--- config.mk ---
export PLATFORM = ihp-sg13g2
export DESIGN_NAME = muldiv_unit_flat
export DESIGN_NICKNAME = d
export VERILOG_FILES = /design/src/rtl/muldiv_if.sv /design/src/rtl/muldiv_unit.sv /design/src/flat_wrapper.sv
export SDC_FILE = /design/constraint.sdc
export NUM_CORES = 1
export LEC_CHECK = 0
export BUFFER_PORTS_ARGS = -buffer_cell sg13g2_buf_2
export CORE_MARGIN = 25
export CORE_UTILIZATION = 45
export CTS_BUF_LIST = sg13g2_buf_2 sg13g2_buf_4 sg13g2_buf_8
export DETAILED_ROUTE_END_ITERATION = 8
export GPL_ROUTABILITY_DRIVEN = 1
export PLACE_DENSITY = 0.64
export REMOVE_ABC_BUFFERS = 1
export SLEW_MARGIN = 40
export SYNTH_ARGS = -nofsm -noshare
export SYNTH_HDL_FRONTEND = slang
export SYNTH_SLANG_ARGS = --single-unit
--- constraint.sdc ---
create_clock -name clk -period 3.4 [get_ports clk]
set_input_delay 0.34 -clock clk [delete_from_list [all_inputs] [get_ports clk]]
set_output_delay 0.34 -clock clk [all_outputs]
set_load 0.01 [all_outputs]
--- src/rtl/muldiv_if.sv ---
// Pipeline-facing bundle of the HI/LO multiply/divide unit: EX-stage request,
// HI/LO read port and the stall/busy status returned to the pipeline.
interface muldiv_if;
  logic [31:0] SrcAE;
  logic [31:0] SrcBE;
  logic        startE;
  logic [2:0]  opE;
  logic [1:0]  mfE;
  logic [31:0] HiLoOut;
  logic        busy;
  logic        stallE;

  modport master (
    output SrcAE, SrcBE, startE, opE, mfE,
    input  HiLoOut, busy, stallE
  );

  modport slave (
    input  SrcAE, SrcBE, startE, opE, mfE,
    output HiLoOut, busy, stallE
  );
endinterface

--- src/rtl/muldiv_unit.sv ---
// Iterative 32-bit HI/LO multiply/divide unit: radix-2 shift-add multiply and
// restoring divide on magnitudes, followed by one sign-correction cycle.
module muldiv_unit (
  input  logic clk,
  input  logic reset_n,
  muldiv_if.slave bus
);

  localparam logic [2:0] OP_NONE0 = 3'b000;
  localparam logic [2:0] OP_MULT  = 3'b001;
  localparam logic [2:0] OP_MULTU = 3'b010;
  localparam logic [2:0] OP_DIV   = 3'b011;
  localparam logic [2:0] OP_DIVU  = 3'b100;
  localparam logic [2:0] OP_MTHI  = 3'b101;
  localparam logic [2:0] OP_MTLO  = 3'b110;
  localparam logic [2:0] OP_NONE7 = 3'b111;

  typedef enum logic [1:0] {IDLE, MUL, DIV, FIX} state_t;

  state_t      state_q, state_d;
  logic [5:0]  cnt_q, cnt_d;
  logic [31:0] hi_q, hi_d;
  logic [31:0] lo_q, lo_d;
  logic [31:0] acc_hi_q, acc_hi_d;
  logic [31:0] acc_lo_q, acc_lo_d;
  logic [31:0] opb_q, opb_d;
  logic        neg_q, neg_d;
  logic        neg_rem_q, neg_rem_d;
  logic        is_div_q, is_div_d;
  logic        busy_q, busy_d;

  logic        op_valid, accept, signed_op, sign_a, sign_b;
  logic [31:0] mag_a, mag_b;
  logic [32:0] mul_sum;
  logic [32:0] div_shift;
  logic        div_ge;
  logic [31:0] div_rem;
  logic [63:0] prod_fix;
  logic [31:0] quo_fix, rem_fix;

  always_comb begin
    op_valid  = (bus.opE != OP_NONE0) && (bus.opE != OP_NONE7);
    accept    = bus.startE && op_valid && !busy_q;
    signed_op = (bus.opE == OP_MULT) || (bus.opE == OP_DIV);
    sign_a    = signed_op && bus.SrcAE[31];
    sign_b    = signed_op && bus.SrcBE[31];
    mag_a     = sign_a ? (32'd0 - bus.SrcAE) : bus.SrcAE;
    mag_b     = sign_b ? (32'd0 - bus.SrcBE) : bus.SrcBE;
  end

  // Multiply keeps the multiplier in acc_lo and shifts the product in from the top;
  // divide keeps the partial remainder in acc_hi and the dividend/quotient in acc_lo.
  always_comb begin
    mul_sum   = {1'b0, acc_hi_q} + (acc_lo_q[0] ? {1'b0, opb_q} : 33'd0);
    div_shift = {acc_hi_q, acc_lo_q[31]};
    div_ge    = div_shift >= {1'b0, opb_q};
    div_rem   = div_shift[31:0] - opb_q;
    prod_fix  = neg_q ? (64'd0 - {acc_hi_q, acc_lo_q}) : {acc_hi_q, acc_lo_q};
    quo_fix   = neg_q ? (32'd0 - acc_lo_q) : acc_lo_q;
    rem_fix   = neg_rem_q ? (32'd0 - acc_hi_q) : acc_hi_q;
  end

  always_comb begin
    state_d   = state_q;
    cnt_d     = cnt_q;
    hi_d      = hi_q;
    lo_d      = lo_q;
    acc_hi_d  = acc_hi_q;
    acc_lo_d  = acc_lo_q;
    opb_d     = opb_q;
    neg_d     = neg_q;
    neg_rem_d = neg_rem_q;
    is_div_d  = is_div_q;
    busy_d    = busy_q;

    unique case (state_q)
      IDLE: begin
        if (accept) begin
          unique case (bus.opE)
            OP_MULT, OP_MULTU: begin
              state_d  = MUL;
              busy_d   = 1'b1;
              cnt_d    = 6'd0;
              is_div_d = 1'b0;
              acc_hi_d = 32'd0;
              acc_lo_d = mag_a;
              opb_d    = mag_b;
              neg_d    = sign_a ^ sign_b;
            end
            OP_DIV, OP_DIVU: begin
              busy_d   = 1'b1;
              cnt_d    = 6'd0;
              is_div_d = 1'b1;
              // A zero divisor skips iteration and lets FIX pass the fixed result through.
              if (bus.SrcBE == 32'd0) begin
                state_d   = FIX;
                acc_hi_d  = bus.SrcAE;
                acc_lo_d  = 32'hFFFF_FFFF;
                neg_d     = 1'b0;
                neg_rem_d = 1'b0;
              end else begin
                state_d   = DIV;
                acc_hi_d  = 32'd0;
                acc_lo_d  = mag_a;
                opb_d     = mag_b;
                neg_d     = sign_a ^ sign_b;
                neg_rem_d = sign_a;
              end
            end
            OP_MTHI: hi_d = bus.SrcAE;
            OP_MTLO: lo_d = bus.SrcAE;
            default: ;
          endcase
        end
      end
      MUL: begin
        acc_hi_d = mul_sum[32:1];
        acc_lo_d = {mul_sum[0], acc_lo_q[31:1]};
        cnt_d    = (cnt_q == 6'd31) ? 6'd0 : cnt_q + 6'd1;
        if (cnt_q == 6'd31) state_d = FIX;
      end
      DIV: begin
        acc_hi_d = div_ge ? div_rem : div_shift[31:0];
        acc_lo_d = {acc_lo_q[30:0], div_ge};
        cnt_d    = (cnt_q == 6'd31) ? 6'd0 : cnt_q + 6'd1;
        if (cnt_q == 6'd31) state_d = FIX;
      end
      FIX: begin
        if (is_div_q) begin
          hi_d = rem_fix;
          lo_d = quo_fix;
        end else begin
          hi_d = prod_fix[63:32];
          lo_d = prod_fix[31:0];
        end
        busy_d  = 1'b0;
        state_d = IDLE;
      end
      default: state_d = IDLE;
    endcase
  end

  always_ff @(posedge clk or negedge reset_n) begin
    if (!reset_n) begin
      state_q   <= IDLE;
      cnt_q     <= 6'd0;
      hi_q      <= 32'd0;
      lo_q      <= 32'd0;
      acc_hi_q  <= 32'd0;
      acc_lo_q  <= 32'd0;
      opb_q     <= 32'd0;
      neg_q     <= 1'b0;
      neg_rem_q <= 1'b0;
      is_div_q  <= 1'b0;
      busy_q    <= 1'b0;
    end else begin
      state_q   <= state_d;
      cnt_q     <= cnt_d;
      hi_q      <= hi_d;
      lo_q      <= lo_d;
      acc_hi_q  <= acc_hi_d;
      acc_lo_q  <= acc_lo_d;
      opb_q     <= opb_d;
      neg_q     <= neg_d;
      neg_rem_q <= neg_rem_d;
      is_div_q  <= is_div_d;
      busy_q    <= busy_d;
    end
  end

  assign bus.HiLoOut = (bus.mfE == 2'b10) ? hi_q :
                       (bus.mfE == 2'b11) ? lo_q : 32'd0;
  assign bus.busy    = busy_q;
  assign bus.stallE  = busy_q && (bus.mfE[1] || (bus.startE && op_valid));

endmodule

--- src/flat_wrapper.sv ---
// flat-port wrapper written by rule: the top's interface ports become plain ports
module muldiv_unit_flat 
  (clk, reset_n, bus_SrcAE, bus_SrcBE, bus_startE, bus_opE, bus_mfE, bus_HiLoOut, bus_busy, bus_stallE);
  muldiv_if bus_i ();
  input  logic clk;
  input  logic reset_n;
  input wire logic [$bits(bus_i.SrcAE)-1:0] bus_SrcAE;
  input wire logic [$bits(bus_i.SrcBE)-1:0] bus_SrcBE;
  input wire logic [$bits(bus_i.startE)-1:0] bus_startE;
  input wire logic [$bits(bus_i.opE)-1:0] bus_opE;
  input wire logic [$bits(bus_i.mfE)-1:0] bus_mfE;
  output wire logic [$bits(bus_i.HiLoOut)-1:0] bus_HiLoOut;
  output wire logic [$bits(bus_i.busy)-1:0] bus_busy;
  output wire logic [$bits(bus_i.stallE)-1:0] bus_stallE;
  assign bus_i.SrcAE = bus_SrcAE;
  assign bus_i.SrcBE = bus_SrcBE;
  assign bus_i.startE = bus_startE;
  assign bus_i.opE = bus_opE;
  assign bus_i.mfE = bus_mfE;
  assign bus_HiLoOut = bus_i.HiLoOut;
  assign bus_busy = bus_i.busy;
  assign bus_stallE = bus_i.stallE;
  muldiv_unit u_core (.clk(clk), .reset_n(reset_n), .bus(bus_i));
endmodule
* Yosys cells after proc, flatten, opt, wreduce, memory -nomap -nowiden
Index checks and enable logic that the tools add are counted.
Word-level totals: word-level logic and storage cells 113, output and inout bits 34, flip-flop bits (word level) 172, input port bits 72
Operators by class: bitwise logic cells 1, equality and inequality tests 20, add/sub/neg operators 8, reductions and logical operators 29, multiplexer cells 43, magnitude comparators 1
Operators by type and width (number):
- 32-bit two-way mux | 19
- 32-bit case mux with 2 select lines | 5
- 32-bit case mux with 3 select lines | 2
- 1-bit by 32-bit subtractor with 32-bit output, first input constant | 4
- 64-bit two-way mux | 1
- 1-bit by 64-bit subtractor with 64-bit output, first input constant | 1
- 32-bit by 33-bit adder with 33-bit output | 1
- 33-bit by 32-bit greater-or-equal comparator with 1-bit output | 1
- 32-bit logical NOT | 1
- 32-bit subtractor | 1
- 3-bit AND reduction | 8
- 6-bit two-way mux | 3
- 6-bit case mux with 2 select lines | 1
- 3-bit equality test, second input constant | 3
- 2-bit equality test, second input constant | 4
- 2-bit inequality test, second input constant | 4
- 6-bit by 1-bit adder with 6-bit output, second input constant | 1
- 3-bit by 2-bit equality test with 1-bit output, second input constant | 2
- 6-bit by 5-bit equality test with 1-bit output, second input constant | 1
- 1-bit logical AND | 6
- 3-bit inequality test, second input constant | 2
- 1-bit case mux with 2 select lines | 3
- 2-bit case mux with 3 select lines | 1
- 2-bit nonzero test | 3
- 14 further kinds | 24

* Longest topological paths before layout
Gate-level depths: netlist of the first run.
depth in word-level cells 8, depth in mapped cells 17, gate-level depth less buffers 12

* Worst setup path before layout of the first run
Ideal clock, no wire load.
kind register to register, start register u_core.acc_lo_q[0], end register u_core.hi_q[22], data required time 3.276 ns, path slack 1.117 ns, stages on the path, launching flop included 17, buffers on the path 4, setup time 0.124 ns, arrival time 2.159 ns, period minus slack after synthesis 2.283 ns, cell sequence dfrbpq_1 buf_8 nor4_2 nand4_1 nor4_2 nand3_1 buf_4 or4_1 buf_4 or3_1 o21ai_1 buf_8 nand4_1 nor4_2 nor2_1 xnor2_1 a21oi_2
On the way: word-level cells in the longest chain between the ends 4
RTL lines:
- from (decl) | RTL line muldiv_unit.sv:25 | logic [31:0] acc_lo_q, acc_lo_d;
- from (signal assigned) | RTL line muldiv_unit.sv:162 | acc_lo_q <= acc_lo_d;
- 1-bit by 64-bit subtractor with 64-bit output | RTL line muldiv_unit.sv:58 | prod_fix = neg_q ? (64'd0 - {acc_hi_q, acc_lo_q}) : {acc_hi_q, acc_lo_q};
- 64-bit two-way mux | RTL line muldiv_unit.sv:58
- 32-bit two-way mux | RTL line muldiv_unit.sv:129 | if (is_div_q) begin
- 32-bit case mux with 2 select lines | RTL line muldiv_unit.sv:76 | unique case (state_q)
- to (signal assigned) | RTL line muldiv_unit.sv:159 | hi_q <= hi_d;
- to (decl) | RTL line muldiv_unit.sv:22 | logic [31:0] hi_q, hi_d;
Every way passes these cells. A chain may end at the register's enable or synchronous reset.

* Worst setup path after layout of the first run
start register u_core.acc_lo_q[0], end register u_core.acc_hi_q[28]
On the way: word-level cells in the longest chain between the ends 3
RTL lines:
- 32-bit two-way mux | RTL line muldiv_unit.sv:54 | mul_sum = {1'b0, acc_hi_q} + (acc_lo_q[0] ? {1'b0, opb_q} : 33'd0);
- 32-bit by 33-bit adder with 33-bit output | RTL line muldiv_unit.sv:54
- 32-bit case mux with 3 select lines | RTL line muldiv_unit.sv:76
- to (signal assigned) | RTL line muldiv_unit.sv:161 | acc_hi_q <= acc_hi_d;
- to (decl) | RTL line muldiv_unit.sv:24 | logic [31:0] acc_hi_q, acc_hi_d;
Every way passes these cells.

==> key figures, run 1 <==
Outcome
  • Run status: complete, but fails checks
  • Violated checks: max-fanout violations

Logic synthesis
  • Average cell area after synthesis: 12.5 um2
  • Post-Syn Instances: 2444
  • Compound-cell area share of the yosys netlist: 22.5%
  • Cell area after synthesis: 0.0306 mm2
  • Total number of yosys warnings: 1
  • Main area contributors after synthesis: sg13g2_dfrbpq_1 28%, sg13g2_xnor2_1 8.4%, sg13g2_buf_1 6.9%
  • Top-area cell type share of the netlist area: 27.6%
  • Number of distinct library cells after synthesis: 36
  • Xor-xnor portion of the synthesized cell area: 11.2%
  • Sequential share of the synthesized area: 27.6%
  • Mux cell area share after synthesis: under 10%
  • Seq cells post-synth: between 150 and 200
  • Dominant combinational cell family by area after synthesis: simple AND/OR/NAND/NOR gates
  • Cell accounting for the most synthesized area: sg13g2_dfrbpq_1
  • Top flip-flop cell by instance count after synthesis: sg13g2_dfrbpq_1
  • Simple-gate area share of the yosys netlist: between 20% and 30%

Cells and area
  • Ant diodes: 0
  • Area growth from synthesis to layout: 5.22%
  • Final std cells w/o fill: 2548
  • Most common library cell in the layout ignoring fill and taps: sg13g2_buf_1
  • Layout filler cell count: 4153
  • Post-layout nets: 2610
  • Share of the core filled with cells in the final layout: 48.1%
  • Fraction of layout cells with a size suffix above 1: roughly 6.7%
  • Post-layout instance area: 0.0322 mm2
  • Top library cells by usage in the layout, fill and taps aside: 264 x sg13g2_buf_1, 226 x sg13g2_o21ai_1, 219 x sg13g2_a21oi_1

Critical path
  • Peak per-stage delay on the critical path: 0.33 ns
  • Endpoint kind of the worst setup timing path: flop
  • Largest fanout on the critical path: 8
  • Worst reg2reg path depth: 14
  • Cell family contributing the most delay on the critical path: simple AND/OR/NAND/NOR gates
  • Slowest-stage cell, CP: sg13g2_nor3_1
  • Crit start category: flop
  • Origin of the critical flop-to-flop path: u_core.acc_lo_q[0]$_DFFE_PN0P_
  • Crit. Startpoint: u_core.acc_lo_q[0]$_DFFE_PN0P_
  • Signal arrival time at the worst endpoint: roughly 3 ns
  • Required time of the critical path: 3.60 ns
  • Worst Setup Path Type: reg2reg
  • Cells traversed along the worst timing path: buf_1, buf_1, buf_1, a21oi_1, nor4_2, nand4_1, nor3_1, o21ai_1, a21oi_1, or3_1, nand2_1, a21oi_1, mux2_1, nand3_1
  • Critical path buffers and inverters: 3
  • Capture instance of the worst register-to-register path: u_core.acc_hi_q[28]$_DFFE_PN0P_
  • Slack of the worst reg-to-reg path: roughly 0.61 ns

Routing
  • DR vias/cell: 6.83
  • Detail Route Antenna Nets: 0
  • Per-cell routed wire length: around 31 um
  • Length of the first detailed-routing pass in iterations: 6
  • Via count: about 17000
  • Wire length reported by the detailed router: roughly 79000 um
  • Final routed DRC violation total: 0
  • DRT iter0 DRCs: 1279

STA
  • Top achievable clock speed: around 0.36 GHz
  • Total setup violations reported at the end of the flow: 0
  • Clock period minus worst slack: 2.79 ns
  • RSZ-0062 raised after global routing: no
  • Slew HR: 75.3%
  • Slew Viols, Final: 0
  • Number of failing hold endpoints at the final stage: 0
  • Share of the cycle needed by the critical path after routing: 82.2%
  • Maximum clock skew at final layout: ~0.014 ns
  • Max-fanout violation count: 1
  • Worst setup slack after layout: 0.607 ns
  • Slew @ Worst Pin: roughly 0.62 ns

CTS
  • Total CTS buffers: 49
  • Cts repair resizes: 0
  • Worst-Skew Late Latency: 0.32 ns
  • Number of hold-repair buffers added at the cts stage: 0
  • Total setup buffers inserted after CTS: 0
  • CTS root buffer: sg13g2_buf_8
  • CTS tree: done
  • Number of clock sinks seen by CTS: 172
  • Number of H-tree levels: 5
  • Clock Tree Buf Depth: 3
  • Clock transition at the registers of the reported paths: 0.03 ns

Floorplanning
  • Die H: 311 um
  • Number of primary I/O pins: between 100 and 150
  • Initial core utilization: 45.7%
  • Die area: 0.0965 mm2
  • Chip width: 311 um
  • Total number of placement rows: slightly below 70
  • Number of tapcells: 0
  • Area of the core region: 0.0669 mm2

Pwr
  • Power per Cell Area: about 430 mW/mm2
  • Max VDD drop: between 20 and 25 mV
  • Total Power Consumption: 13.8 mW
  • Leakage power figure: 2290 nW

Placed design
  • Placer Congestion: 0.509
  • Post-placement setup slack: between 0.5 and 0.6 ns
  • Hpwl dp: about 64000 um
  • Placed cell count: 2487
  • DP Area: 0.0310 mm2
  • I/O Buffers: 105

Hold path
  • Worst hold path startpoint: bus_SrcBE[0]
  • Type of the tightest min-delay check: in2reg
  • Depth of the worst hold-timing path: 2
  • Endpoint of the worst hold path: u_core.opb_q[0]$_DFFE_PN0P_

Global routing
  • Maximum number of pins on one net before global-route repair: 17
  • Vias in the first global route: 17012
  • Antenna violations before repair: 0
  • First-pass GRT wire length: 120000 um
  • Congestion Overflow GR: 0
  • Overall fraction of global-route tracks in use: 10.4%

Job
  • Reported max-cap violation count: 0
-- worst reg2reg max path, stage delays in order (launching register included) --
cell and delay [ns]:
sg13g2_dfrbpq_1 0.25, sg13g2_buf_1 0.22, sg13g2_buf_1 0.20, sg13g2_buf_1 0.20, sg13g2_a21oi_1 0.14, sg13g2_nor4_2 0.23, sg13g2_nand4_1 0.20, sg13g2_nor3_1 0.33
sg13g2_o21ai_1 0.15, sg13g2_a21oi_1 0.11, sg13g2_or3_1 0.19, sg13g2_nand2_1 0.08, sg13g2_a21oi_1 0.15, sg13g2_mux2_1 0.20, sg13g2_nand3_1 0.05
-- final cells by class --
class / instances / area (um2) / area share, %
Clock buffer: 49 / 1160 / 3.59
Clock inverter: 12 / 65.3 / 0.203
Inverter: 96 / 523 / 1.62
Multi-Input combinational cell: 1845 / 19100 / 59.3
Sequential cell: 172 / 8430 / 26.2
Timing Repair Buffer: 374 / 2920 / 9.07
-- sequential cells by signal (all words and copies together) (netlist names) --
signal	flops
u_core.state_q	2
u_core.acc_lo_q	32
u_core.acc_hi_q	32
u_core.hi_q	32
u_core.neg_q	1
u_core.is_div_q	1
u_core.cnt_q	6
u_core.bus.busy	1
u_core.lo_q	32
u_core.neg_rem_q	1
u_core.opb_q	32
-- power breakdown --
group          switching [mW]  internal (mW)
clock network           0.684           1.07
registers               0.652           3.96
logic                    4.53           2.94
total                    5.87           7.97
-- through the flow --
stage	hold WS, ns	TNS [ns]
detailed placement	0.278	0
global placement	0.269	0
finish	0.242	0
global route	0.212	0
floorplan	0.257	-98.85
CTS	0.217	0
-- how the worst max path moves through the flow --
stage / to / slack (ns) / cells after the start
global route: u_core.acc_hi_q[28]$_DFFE_PN0P_ / 0.40 / 15
floorplan: u_core.acc_lo_q[30]$_DFFE_PN0P_ / -1.20 / 6
finish: u_core.acc_hi_q[28]$_DFFE_PN0P_ / 0.61 / 14
global placement: u_core.opb_q[0]$_DFFE_PN0P_ / 0.56 / 12
detailed placement: u_core.opb_q[0]$_DFFE_PN0P_ / 0.53 / 12
CTS: u_core.acc_hi_q[28]$_DFFE_PN0P_ / 0.66 / 14
-- routing by layer --
layer / vias up / routed length, um / track usage, %
Metal5: - / 39 / 0
Metal4: 14 / 4380 / 0.301
Metal3: 684 / 37100 / 17.5
Metal2: 8065 / 37500 / 24.5
Metal1: 8651 / - / -
-- Yosys cell counts, types with 58 or more instances --
library cell and count:
sg13g2_xnor2_1 177, sg13g2_buf_1 290, sg13g2_a21oi_1 219, sg13g2_and2_1 68, sg13g2_nand2_1 215, sg13g2_dfrbpq_1 172
sg13g2_nor2_1 190, sg13g2_xor2_1 58, sg13g2_nand2b_1 65, sg13g2_nand3_1 61, sg13g2_inv_1 96, sg13g2_nor2b_1 103
sg13g2_nor3_1 64, sg13g2_a221oi_1 121, sg13g2_o21ai_1 226
-- cells by family after synthesis --
logic type | after synthesis
buffers and inverters | 427
multiplexers | 53
AND/OR/NAND/NOR | 897
flip-flops | 172
XOR/XNOR | 235
AO/OA/AOI/OAI | 660
Note: power is estimated with default switching activity, not from simulation.
==> run 2, diff against run 1 <==
- clock period: 3.4 -> 2.8 ns (I/O delays scaled with it)
==> run 2 against run 1 <==
The run still ends with max-fanout violations unresolved; critical path depth is the same; critical endpoint unchanged; highest routed layer unchanged; utilization grew 0.50 points; die area unchanged.
==> key figures, run 2 (synthesis results as in run 1) <==
Floorplanning
  • Number of primary I/O pins: 106 (unchanged)
  • Die area: 0.0965 mm2 (unchanged)
  • Number of tapcells: 0 (unchanged)
  • Total number of placement rows: 68 (unchanged)
  • Chip width: 311 um (unchanged)
  • Die H: 311 um (unchanged)
  • Area of the core region: 0.0669 mm2 (unchanged)
  • Initial core utilization: 45.7% (unchanged)

Cells and area
  • Post-layout nets: 2640 (+1.1%)
  • Layout filler cell count: 4124 (-0.70%)
  • Most common library cell in the layout ignoring fill and taps: sg13g2_buf_1
  • Area of all sequential standard cells: 0.00843 mm2 (unchanged)
  • Fraction of layout cells with a size suffix above 1: 7.49% (+0.81 points)
  • Multi-input combinational cell area: 0.0191 mm2 (about the same)
  • Ant diodes: 0 (unchanged)
  • Area growth from synthesis to layout: 6.31%
  • Top library cells by usage in the layout, fill and taps aside: 273 x sg13g2_buf_1, 226 x sg13g2_o21ai_1, 218 x sg13g2_a21oi_1
  • Share of the core filled with cells in the final layout: 48.6% (+0.50 points)

Critical path
  • Critical path buffers and inverters: 2 (-1)
  • Signal arrival time at the worst endpoint: 2.81 ns (-0.19 ns)
  • Origin of the critical flop-to-flop path: u_core.acc_lo_q[0]$_DFFE_PN0P_
  • Capture instance of the worst register-to-register path: u_core.acc_hi_q[28]$_DFFE_PN0P_
  • Cells traversed along the worst timing path: buf_2, buf_1, and2_1, xnor2_1, nor4_2, nand4_1, nor3_1, o21ai_1, a21oi_1, or3_1, nand2_1, a21oi_1, mux2_1, nand3_1
  • Worst reg2reg path depth: 14 (unchanged)
  • Crit. Startpoint: u_core.acc_lo_q[0]$_DFFE_PN0P_
  • Endpoint kind of the worst setup timing path: flop
  • Slack of the worst reg-to-reg path: 0.18 ns (-0.42 ns)
  • Largest fanout on the critical path: 8 (unchanged)
  • Most common cell on crit path: sg13g2_a21oi_1
  • Crit start category: flop
  • Cell family contributing the most delay on the critical path: simple AND/OR/NAND/NOR gates
  • Peak per-stage delay on the critical path: 0.33 ns (about the same)
  • Capture point of the critical path: u_core.acc_hi_q[28]$_DFFE_PN0P_
  • Worst Setup Path Type: reg2reg
  • Required time of the critical path: 3.00 ns (-0.60 ns)
  • Path length in cells of the critical path: 14 (unchanged)
  • Slowest-stage cell, CP: sg13g2_nor3_1

Global routing
  • First-pass GRT wire length: 119000 um (-1.1%)
  • Overall fraction of global-route tracks in use: 10.3% (-0.12 points)
  • Antenna violations before repair: 0 (unchanged)
  • Congestion Overflow GR: 0 (unchanged)
  • Maximum number of pins on one net before global-route repair: 17 (unchanged)
  • Vias in the first global route: 17071 (+0.35%)

STA
  • Slew @ Worst Pin: 0.488 ns (-0.132 ns)
  • Clock period minus worst slack: 2.62 ns (-0.177 ns)
  • Slew HR: 80.5% (+5.3 points)
  • Top achievable clock speed: 0.382 GHz (+6.8%)
  • Slew Viols, Final: 0 (unchanged)
  • Number of failing hold endpoints at the final stage: 0 (unchanged)
  • Share of the cycle needed by the critical path after routing: 93.4% (+11 points)
  • RSZ-0062 raised after global routing: no
  • Maximum clock skew at final layout: 0.00862 ns (-0.00542 ns)
  • Max-fanout violation count: 1 (unchanged)
  • Total setup violations reported at the end of the flow: 0 (unchanged)

Pwr
  • Total Power Consumption: 16.9 mW (+22%)
  • Leakage power figure: 2280 nW (-0.41%)
  • Power per Cell Area: 519 mW/mm2 (+21%)
  • Max VDD drop: 8.77 mV (-62%)

CTS
  • Clock Tree Buf Depth: 3 (unchanged)
  • Number of hold-repair buffers added at the cts stage: 0 (unchanged)
  • CTS tree: done
  • CTS root buffer: sg13g2_buf_8
  • Total CTS buffers: 49 (unchanged)
  • Worst-Skew Late Latency: 0.32 ns (about the same)
  • Number of H-tree levels: 5 (unchanged)
  • Number of clock sinks seen by CTS: 172 (unchanged)
  • Clock transition at the registers of the reported paths: 0.03 ns (about the same)

Routing
  • Wire length reported by the detailed router: 77500 um (-2.0%)
  • Final routed DRC violation total: 0 (unchanged)
  • Via count: 17453 (+0.22%)
  • Detail Route Antenna Nets: 0 (unchanged)
  • Per-cell routed wire length: 30.1 um (-3.1%)
  • Length of the first detailed-routing pass in iterations: 5 (-1)
  • DR vias/cell: 6.77 (-0.94%)
  • DRT iter0 DRCs: 1402 (+9.6%)

Placed design
  • Hpwl dp: 63400 um (-1.4%)
  • I/O Buffers: 105 (unchanged)
  • Placer Congestion: 0.515 (+1.2%)

Hold path
  • Type of the tightest min-delay check: in2reg
  • Depth of the worst hold-timing path: 2 (unchanged)

Job
  • Reported max-cap violation count: 0 (unchanged)

Outcome
  • Run status: complete, but fails checks
  • Violated checks: max-fanout violations
==> run 2: worst min-delay path by stage <==
stage	start	end
finish	bus_SrcBE[0]	u_core.opb_q[0]$_DFFE_PN0P_
global route	bus_SrcBE[0]	u_core.opb_q[0]$_DFFE_PN0P_
CTS	bus_SrcBE[0]	u_core.opb_q[0]$_DFFE_PN0P_
detailed placement	u_core.cnt_q[5]$_DFFE_PN0P_	u_core.cnt_q[5]$_DFFE_PN0P_
global placement	u_core.cnt_q[5]$_DFFE_PN0P_	u_core.cnt_q[5]$_DFFE_PN0P_
floorplan	u_core.cnt_q[5]$_DFFE_PN0P_	u_core.cnt_q[5]$_DFFE_PN0P_
==> run 2: area by class of cell <==
cell class                      instances  share of cell area [%]
Inverter                               96                    1.61
Sequential cell                       172                    25.9
Multi-Input combinational cell       1845                    58.8
Clock inverter                         12                   0.201
Timing Repair Buffer                  404                    9.95
Clock buffer                           49                    3.56
==> run 2: timing repair <==
| action | CTS | global route |
|---|---|---|
| resized for setup | 0 | 4 |
| setup endpoints to repair | 0 | 9 |
| hold endpoints to repair | 0 | 0 |
| setup buffers | 0 | 3 |
==> run 2: worst reg2reg max path: stages, from the launching register on <==
cell and delay (ns):
sg13g2_dfrbpq_1 0.23, sg13g2_buf_2 0.17, sg13g2_buf_1 0.18, sg13g2_and2_1 0.14, sg13g2_xnor2_1 0.10, sg13g2_nor4_2 0.25, sg13g2_nand4_1 0.20, sg13g2_nor3_1 0.33
sg13g2_o21ai_1 0.14, sg13g2_a21oi_1 0.12, sg13g2_or3_1 0.17, sg13g2_nand2_1 0.07, sg13g2_a21oi_1 0.16, sg13g2_mux2_1 0.21, sg13g2_nand3_1 0.04
==> run 2: power by group <==
part	internal [mW]	switching [mW]	total, mW
registers	4.81	0.778	5.59
logic	3.71	5.48	9.19
clock network	1.30	0.803	2.10
total	9.82	7.06	16.9
==> run 2: metal layers <==
| layer | track usage (%) | up-vias | wire [um] |
|---|---|---|---|
| Metal4 | 0.318 | 6 | 4010 |
| Metal1 | - | 8717 | - |
| Metal3 | 17.0 | 622 | 35600 |
| Metal5 | 0 | - | 38 |
| Metal2 | 24.6 | 8108 | 37900 |
==> run 2: metrics by stage <==
stage	hold WS [ns]	area, um2	instances	setup WS, ns	setup TNS [ns]
2_1_floorplan	0.257	28000	2113	-1.80	-200.41
4_1_cts	0.149	32500	2575	0.118	0
3_3_place_gp	0.268	31200	2514	0.0864	0
6_report	0.175	32500	2578	0.184	0
5_1_grt	0.122	32500	2578	0.0194	0
3_5_place_dp	0.273	31200	2514	0.0195	0
==> run 3, diff against run 2 <==
- CORE_ASPECT_RATIO: default -> 1.75
- CTS_CLUSTER_DIAMETER: default -> 30
- REMOVE_ABC_BUFFERS: 1 -> default
==> run 3 against run 2 <==
The flow still finishes with violations (max-fanout violations); register-to-register slack hardly changed; cell area is 0.47% higher; utilization is 0.29 points higher; die area is 1.1% higher; combinational power is 2% higher; fmax hardly changed; critical endpoint is now u_core.acc_hi_q[17]$_DFFE_PN0P_.
==> key figures, run 3 (synthesis results as in run 1) <==
Outcome
  • Run status: complete, but fails checks
  • Violated checks: max-fanout violations

STA
  • RSZ-0062 raised after global routing: no
  • Fin Hold WS: 0.183 ns (+0.00751 ns)
  • Slew HR: 76.3% (-4.2 points)
  • Total setup violations reported at the end of the flow: 0 (unchanged)
  • Clock period minus worst slack: 2.62 ns (+0.00148 ns)
  • Number of failing hold endpoints at the final stage: 0 (unchanged)
  • Slew Viols, Final: 0 (unchanged)
  • Maximum clock skew at final layout: 0.00770 ns (-0.000924 ns)
  • Max-fanout violation count: 1 (unchanged)
  • Top achievable clock speed: 0.382 GHz (about the same)
  • Share of the cycle needed by the critical path after routing: 93.5% (about the same)
  • Slew @ Worst Pin: 0.594 ns (+0.106 ns)
  • Setup TNS Final: 0 ns (unchanged)

Pwr
  • Leakage power figure: 2260 nW (-1.1%)
  • Total Power Consumption: 17.0 mW (+0.65%)
  • Power per Cell Area: 520 mW/mm2 (+0.18%)
  • Max VDD drop: 29.3 mV (+230%)

CTS
  • Clock Tree Buf Depth: 3 (unchanged)
  • Total CTS buffers: 49 (unchanged)
  • Number of clock sinks seen by CTS: 172 (unchanged)
  • CTS tree: done
  • Clock transition at the registers of the reported paths: 0.03 ns (about the same)
  • Number of H-tree levels: 5 (unchanged)
  • Cts repair resizes: 0 (unchanged)
  • Total setup buffers inserted after CTS: 0 (unchanged)
  • Number of hold-repair buffers added at the cts stage: 0 (unchanged)
  • Worst-Skew Late Latency: 0.32 ns (about the same)
  • CTS root buffer: sg13g2_buf_8

Floorplanning
  • Die H: 395 um (+27%)
  • Die area: 0.0975 mm2 (+1.1%)
  • Area of the core region: 0.0668 mm2 (-0.12%)
  • Number of primary I/O pins: 106 (unchanged)
  • Chip width: 247 um (-20%)
  • Number of tapcells: 0 (unchanged)
  • Total number of placement rows: 90 (+32%)
  • Initial core utilization: 45.8% (+0.057 points)

Critical path
  • Endpoint kind of the worst setup timing path: flop
  • Capture instance of the worst register-to-register path: u_core.acc_hi_q[17]$_DFFE_PN0P_
  • Required time of the critical path: 2.99 ns (about the same)
  • Worst Setup Path Type: reg2reg
  • Slowest-stage cell, CP: sg13g2_nor4_1
  • Peak per-stage delay on the critical path: 0.39 ns (+0.06 ns)
  • Cells traversed along the worst timing path: buf_1, or2_1, o21ai_1, nor4_1, nand4_1, nand4_1, buf_1, and3_1, a21oi_1, o21ai_1, a21oi_1, xor2_1, a221oi_1, a22oi_1
  • Largest fanout on the critical path: 7 (-1)
  • Cell family contributing the most delay on the critical path: simple AND/OR/NAND/NOR gates
  • Worst reg2reg path depth: 14 (unchanged)
  • Critical path buffers and inverters: 2 (unchanged)
  • Crit start category: flop
  • Signal arrival time at the worst endpoint: 2.81 ns (about the same)
  • Slack of the worst reg-to-reg path: 0.18 ns (about the same)
  • Origin of the critical flop-to-flop path: u_core.acc_hi_q[12]$_DFFE_PN0P_

Cells and area
  • Area growth from synthesis to layout: 6.81%
  • Most common library cell in the layout ignoring fill and taps: sg13g2_buf_1
  • Top library cells by usage in the layout, fill and taps aside: 283 x sg13g2_buf_1, 226 x sg13g2_o21ai_1, 219 x sg13g2_a21oi_1
  • Post-layout nets: 2654 (+0.53%)
  • Fraction of layout cells with a size suffix above 1: 7.52% (+0.037 points)
  • Ant diodes: 0 (unchanged)
  • Layout filler cell count: 4154 (+0.73%)

Routing
  • Length of the first detailed-routing pass in iterations: 5 (unchanged)
  • Wire length reported by the detailed router: 78400 um (+1.2%)
  • Final routed DRC violation total: 0 (unchanged)
  • Metal4 WL post-DR: 5530 um (+38%)
  • Metal2 routed wirelength after detailed routing: 41400 um (+9.2%)
  • DRT iter0 DRCs: 1356 (-3.3%)
  • Via count: 17873 (+2.4%)
  • Detailed-routed wire length on Metal3: 31400 um (-12%)
  • Detail Route Antenna Nets: 0 (unchanged)
  • DR vias/cell: 6.90 (+1.9%)
  • Per-cell routed wire length: 30.3 um (+0.66%)

Hold path
  • Type of the tightest min-delay check: in2reg
  • Endpoint of the worst hold path: u_core.opb_q[27]$_DFFE_PN0P_
  • Depth of the worst hold-timing path: 3 (+1)
  • Worst hold path startpoint: bus_SrcBE[27]

Placed design
  • I/O Buffers: 105 (unchanged)
  • Hpwl dp: 64100 um (+1.2%)
  • Placer Congestion: 0.507 (-1.5%)

Logic synthesis
  • Net count after synthesis: 2516

Global routing
  • Overall fraction of global-route tracks in use: 10.5% (+0.17 points)
  • Antenna violations before repair: 0 (unchanged)
  • First-pass GRT wire length: 119000 um (+0.56%)
  • Maximum number of pins on one net before global-route repair: 17 (unchanged)
  • Congestion Overflow GR: 0 (unchanged)
  • Vias in the first global route: 16995 (-0.45%)

Job
  • Reported max-cap violation count: 0 (unchanged)
run 3: cell count changes in the layout (fill, tap and decap cells not counted), sizes merged:
cell  previous run  this run
buf            453       467
run 3: area by class of cell:
class / instances / area, um2 / area share, %
multi-input combinational: 1845 / 19100 / 58.4
sequential: 172 / 8430 / 25.8
timing repair buffer: 418 / 3400 / 10.4
clock buffer: 49 / 1160 / 3.54
inverter: 96 / 523 / 1.60
clock inverter: 12 / 65.3 / 0.200
run 3: through the flow:
stage	cells	utilization, %	cell area (um2)	setup WS [ns]
2_1_floorplan	2444	-	30600	0.517
3_3_place_gp	2531	47.1	31400	0.170
3_5_place_dp	2531	47.1	31400	0.123
4_1_cts	2592	48.9	32700	0.231
5_1_grt	2592	48.9	32700	0.00919
6_report	2592	48.9	32700	0.182
run 3: per-layer routing:
| metal | share of wire, % | track usage (%) | vias to the layer above |
|---|---|---|---|
| Metal4 | 7.1 | 0.594 | 18 |
| Metal3 | 40 | 14.6 | 782 |
| Metal1 | - | - | 8755 |
| Metal2 | 53 | 28.3 | 8318 |
| Metal5 | 0.17 | 0 | - |
run 3: worst max path at each step:
stage,startpoint,end,cells past startpoint,slack [ns]
2_1_floorplan,u_core.acc_lo_q[0]$_DFFE_PN0P_,u_core.hi_q[22]$_DFFE_PN0P_,16,0.52
3_3_place_gp,bus_SrcBE[0],u_core.opb_q[2]$_DFFE_PN0P_,13,0.17
3_5_place_dp,bus_SrcBE[0],u_core.opb_q[3]$_DFFE_PN0P_,13,0.12
4_1_cts,u_core.acc_hi_q[12]$_DFFE_PN0P_,u_core.acc_hi_q[17]$_DFFE_PN0P_,14,0.23
5_1_grt,u_core.acc_hi_q[12]$_DFFE_PN0P_,u_core.acc_hi_q[17]$_DFFE_PN0P_,14,0.009
6_report,u_core.acc_hi_q[12]$_DFFE_PN0P_,u_core.acc_hi_q[17]$_DFFE_PN0P_,14,0.18
run 3: power breakdown:
part	switching, mW	internal, mW
logic	5.54	3.80
registers	0.760	4.81
clock network	0.782	1.29
run 3: worst register-to-register path, stage delays in order (launching register included):
cell             delay [ns]
sg13g2_dfrbpq_1        0.26
sg13g2_buf_1           0.16
sg13g2_or2_1           0.14
sg13g2_o21ai_1         0.06
sg13g2_nor4_1          0.39
sg13g2_nand4_1         0.29
sg13g2_nand4_1         0.24
sg13g2_buf_1           0.14
sg13g2_and3_1          0.20
sg13g2_a21oi_1         0.09
sg13g2_o21ai_1         0.10
sg13g2_a21oi_1         0.09
sg13g2_xor2_1          0.11
sg13g2_a221oi_1        0.14
sg13g2_a22oi_1         0.07
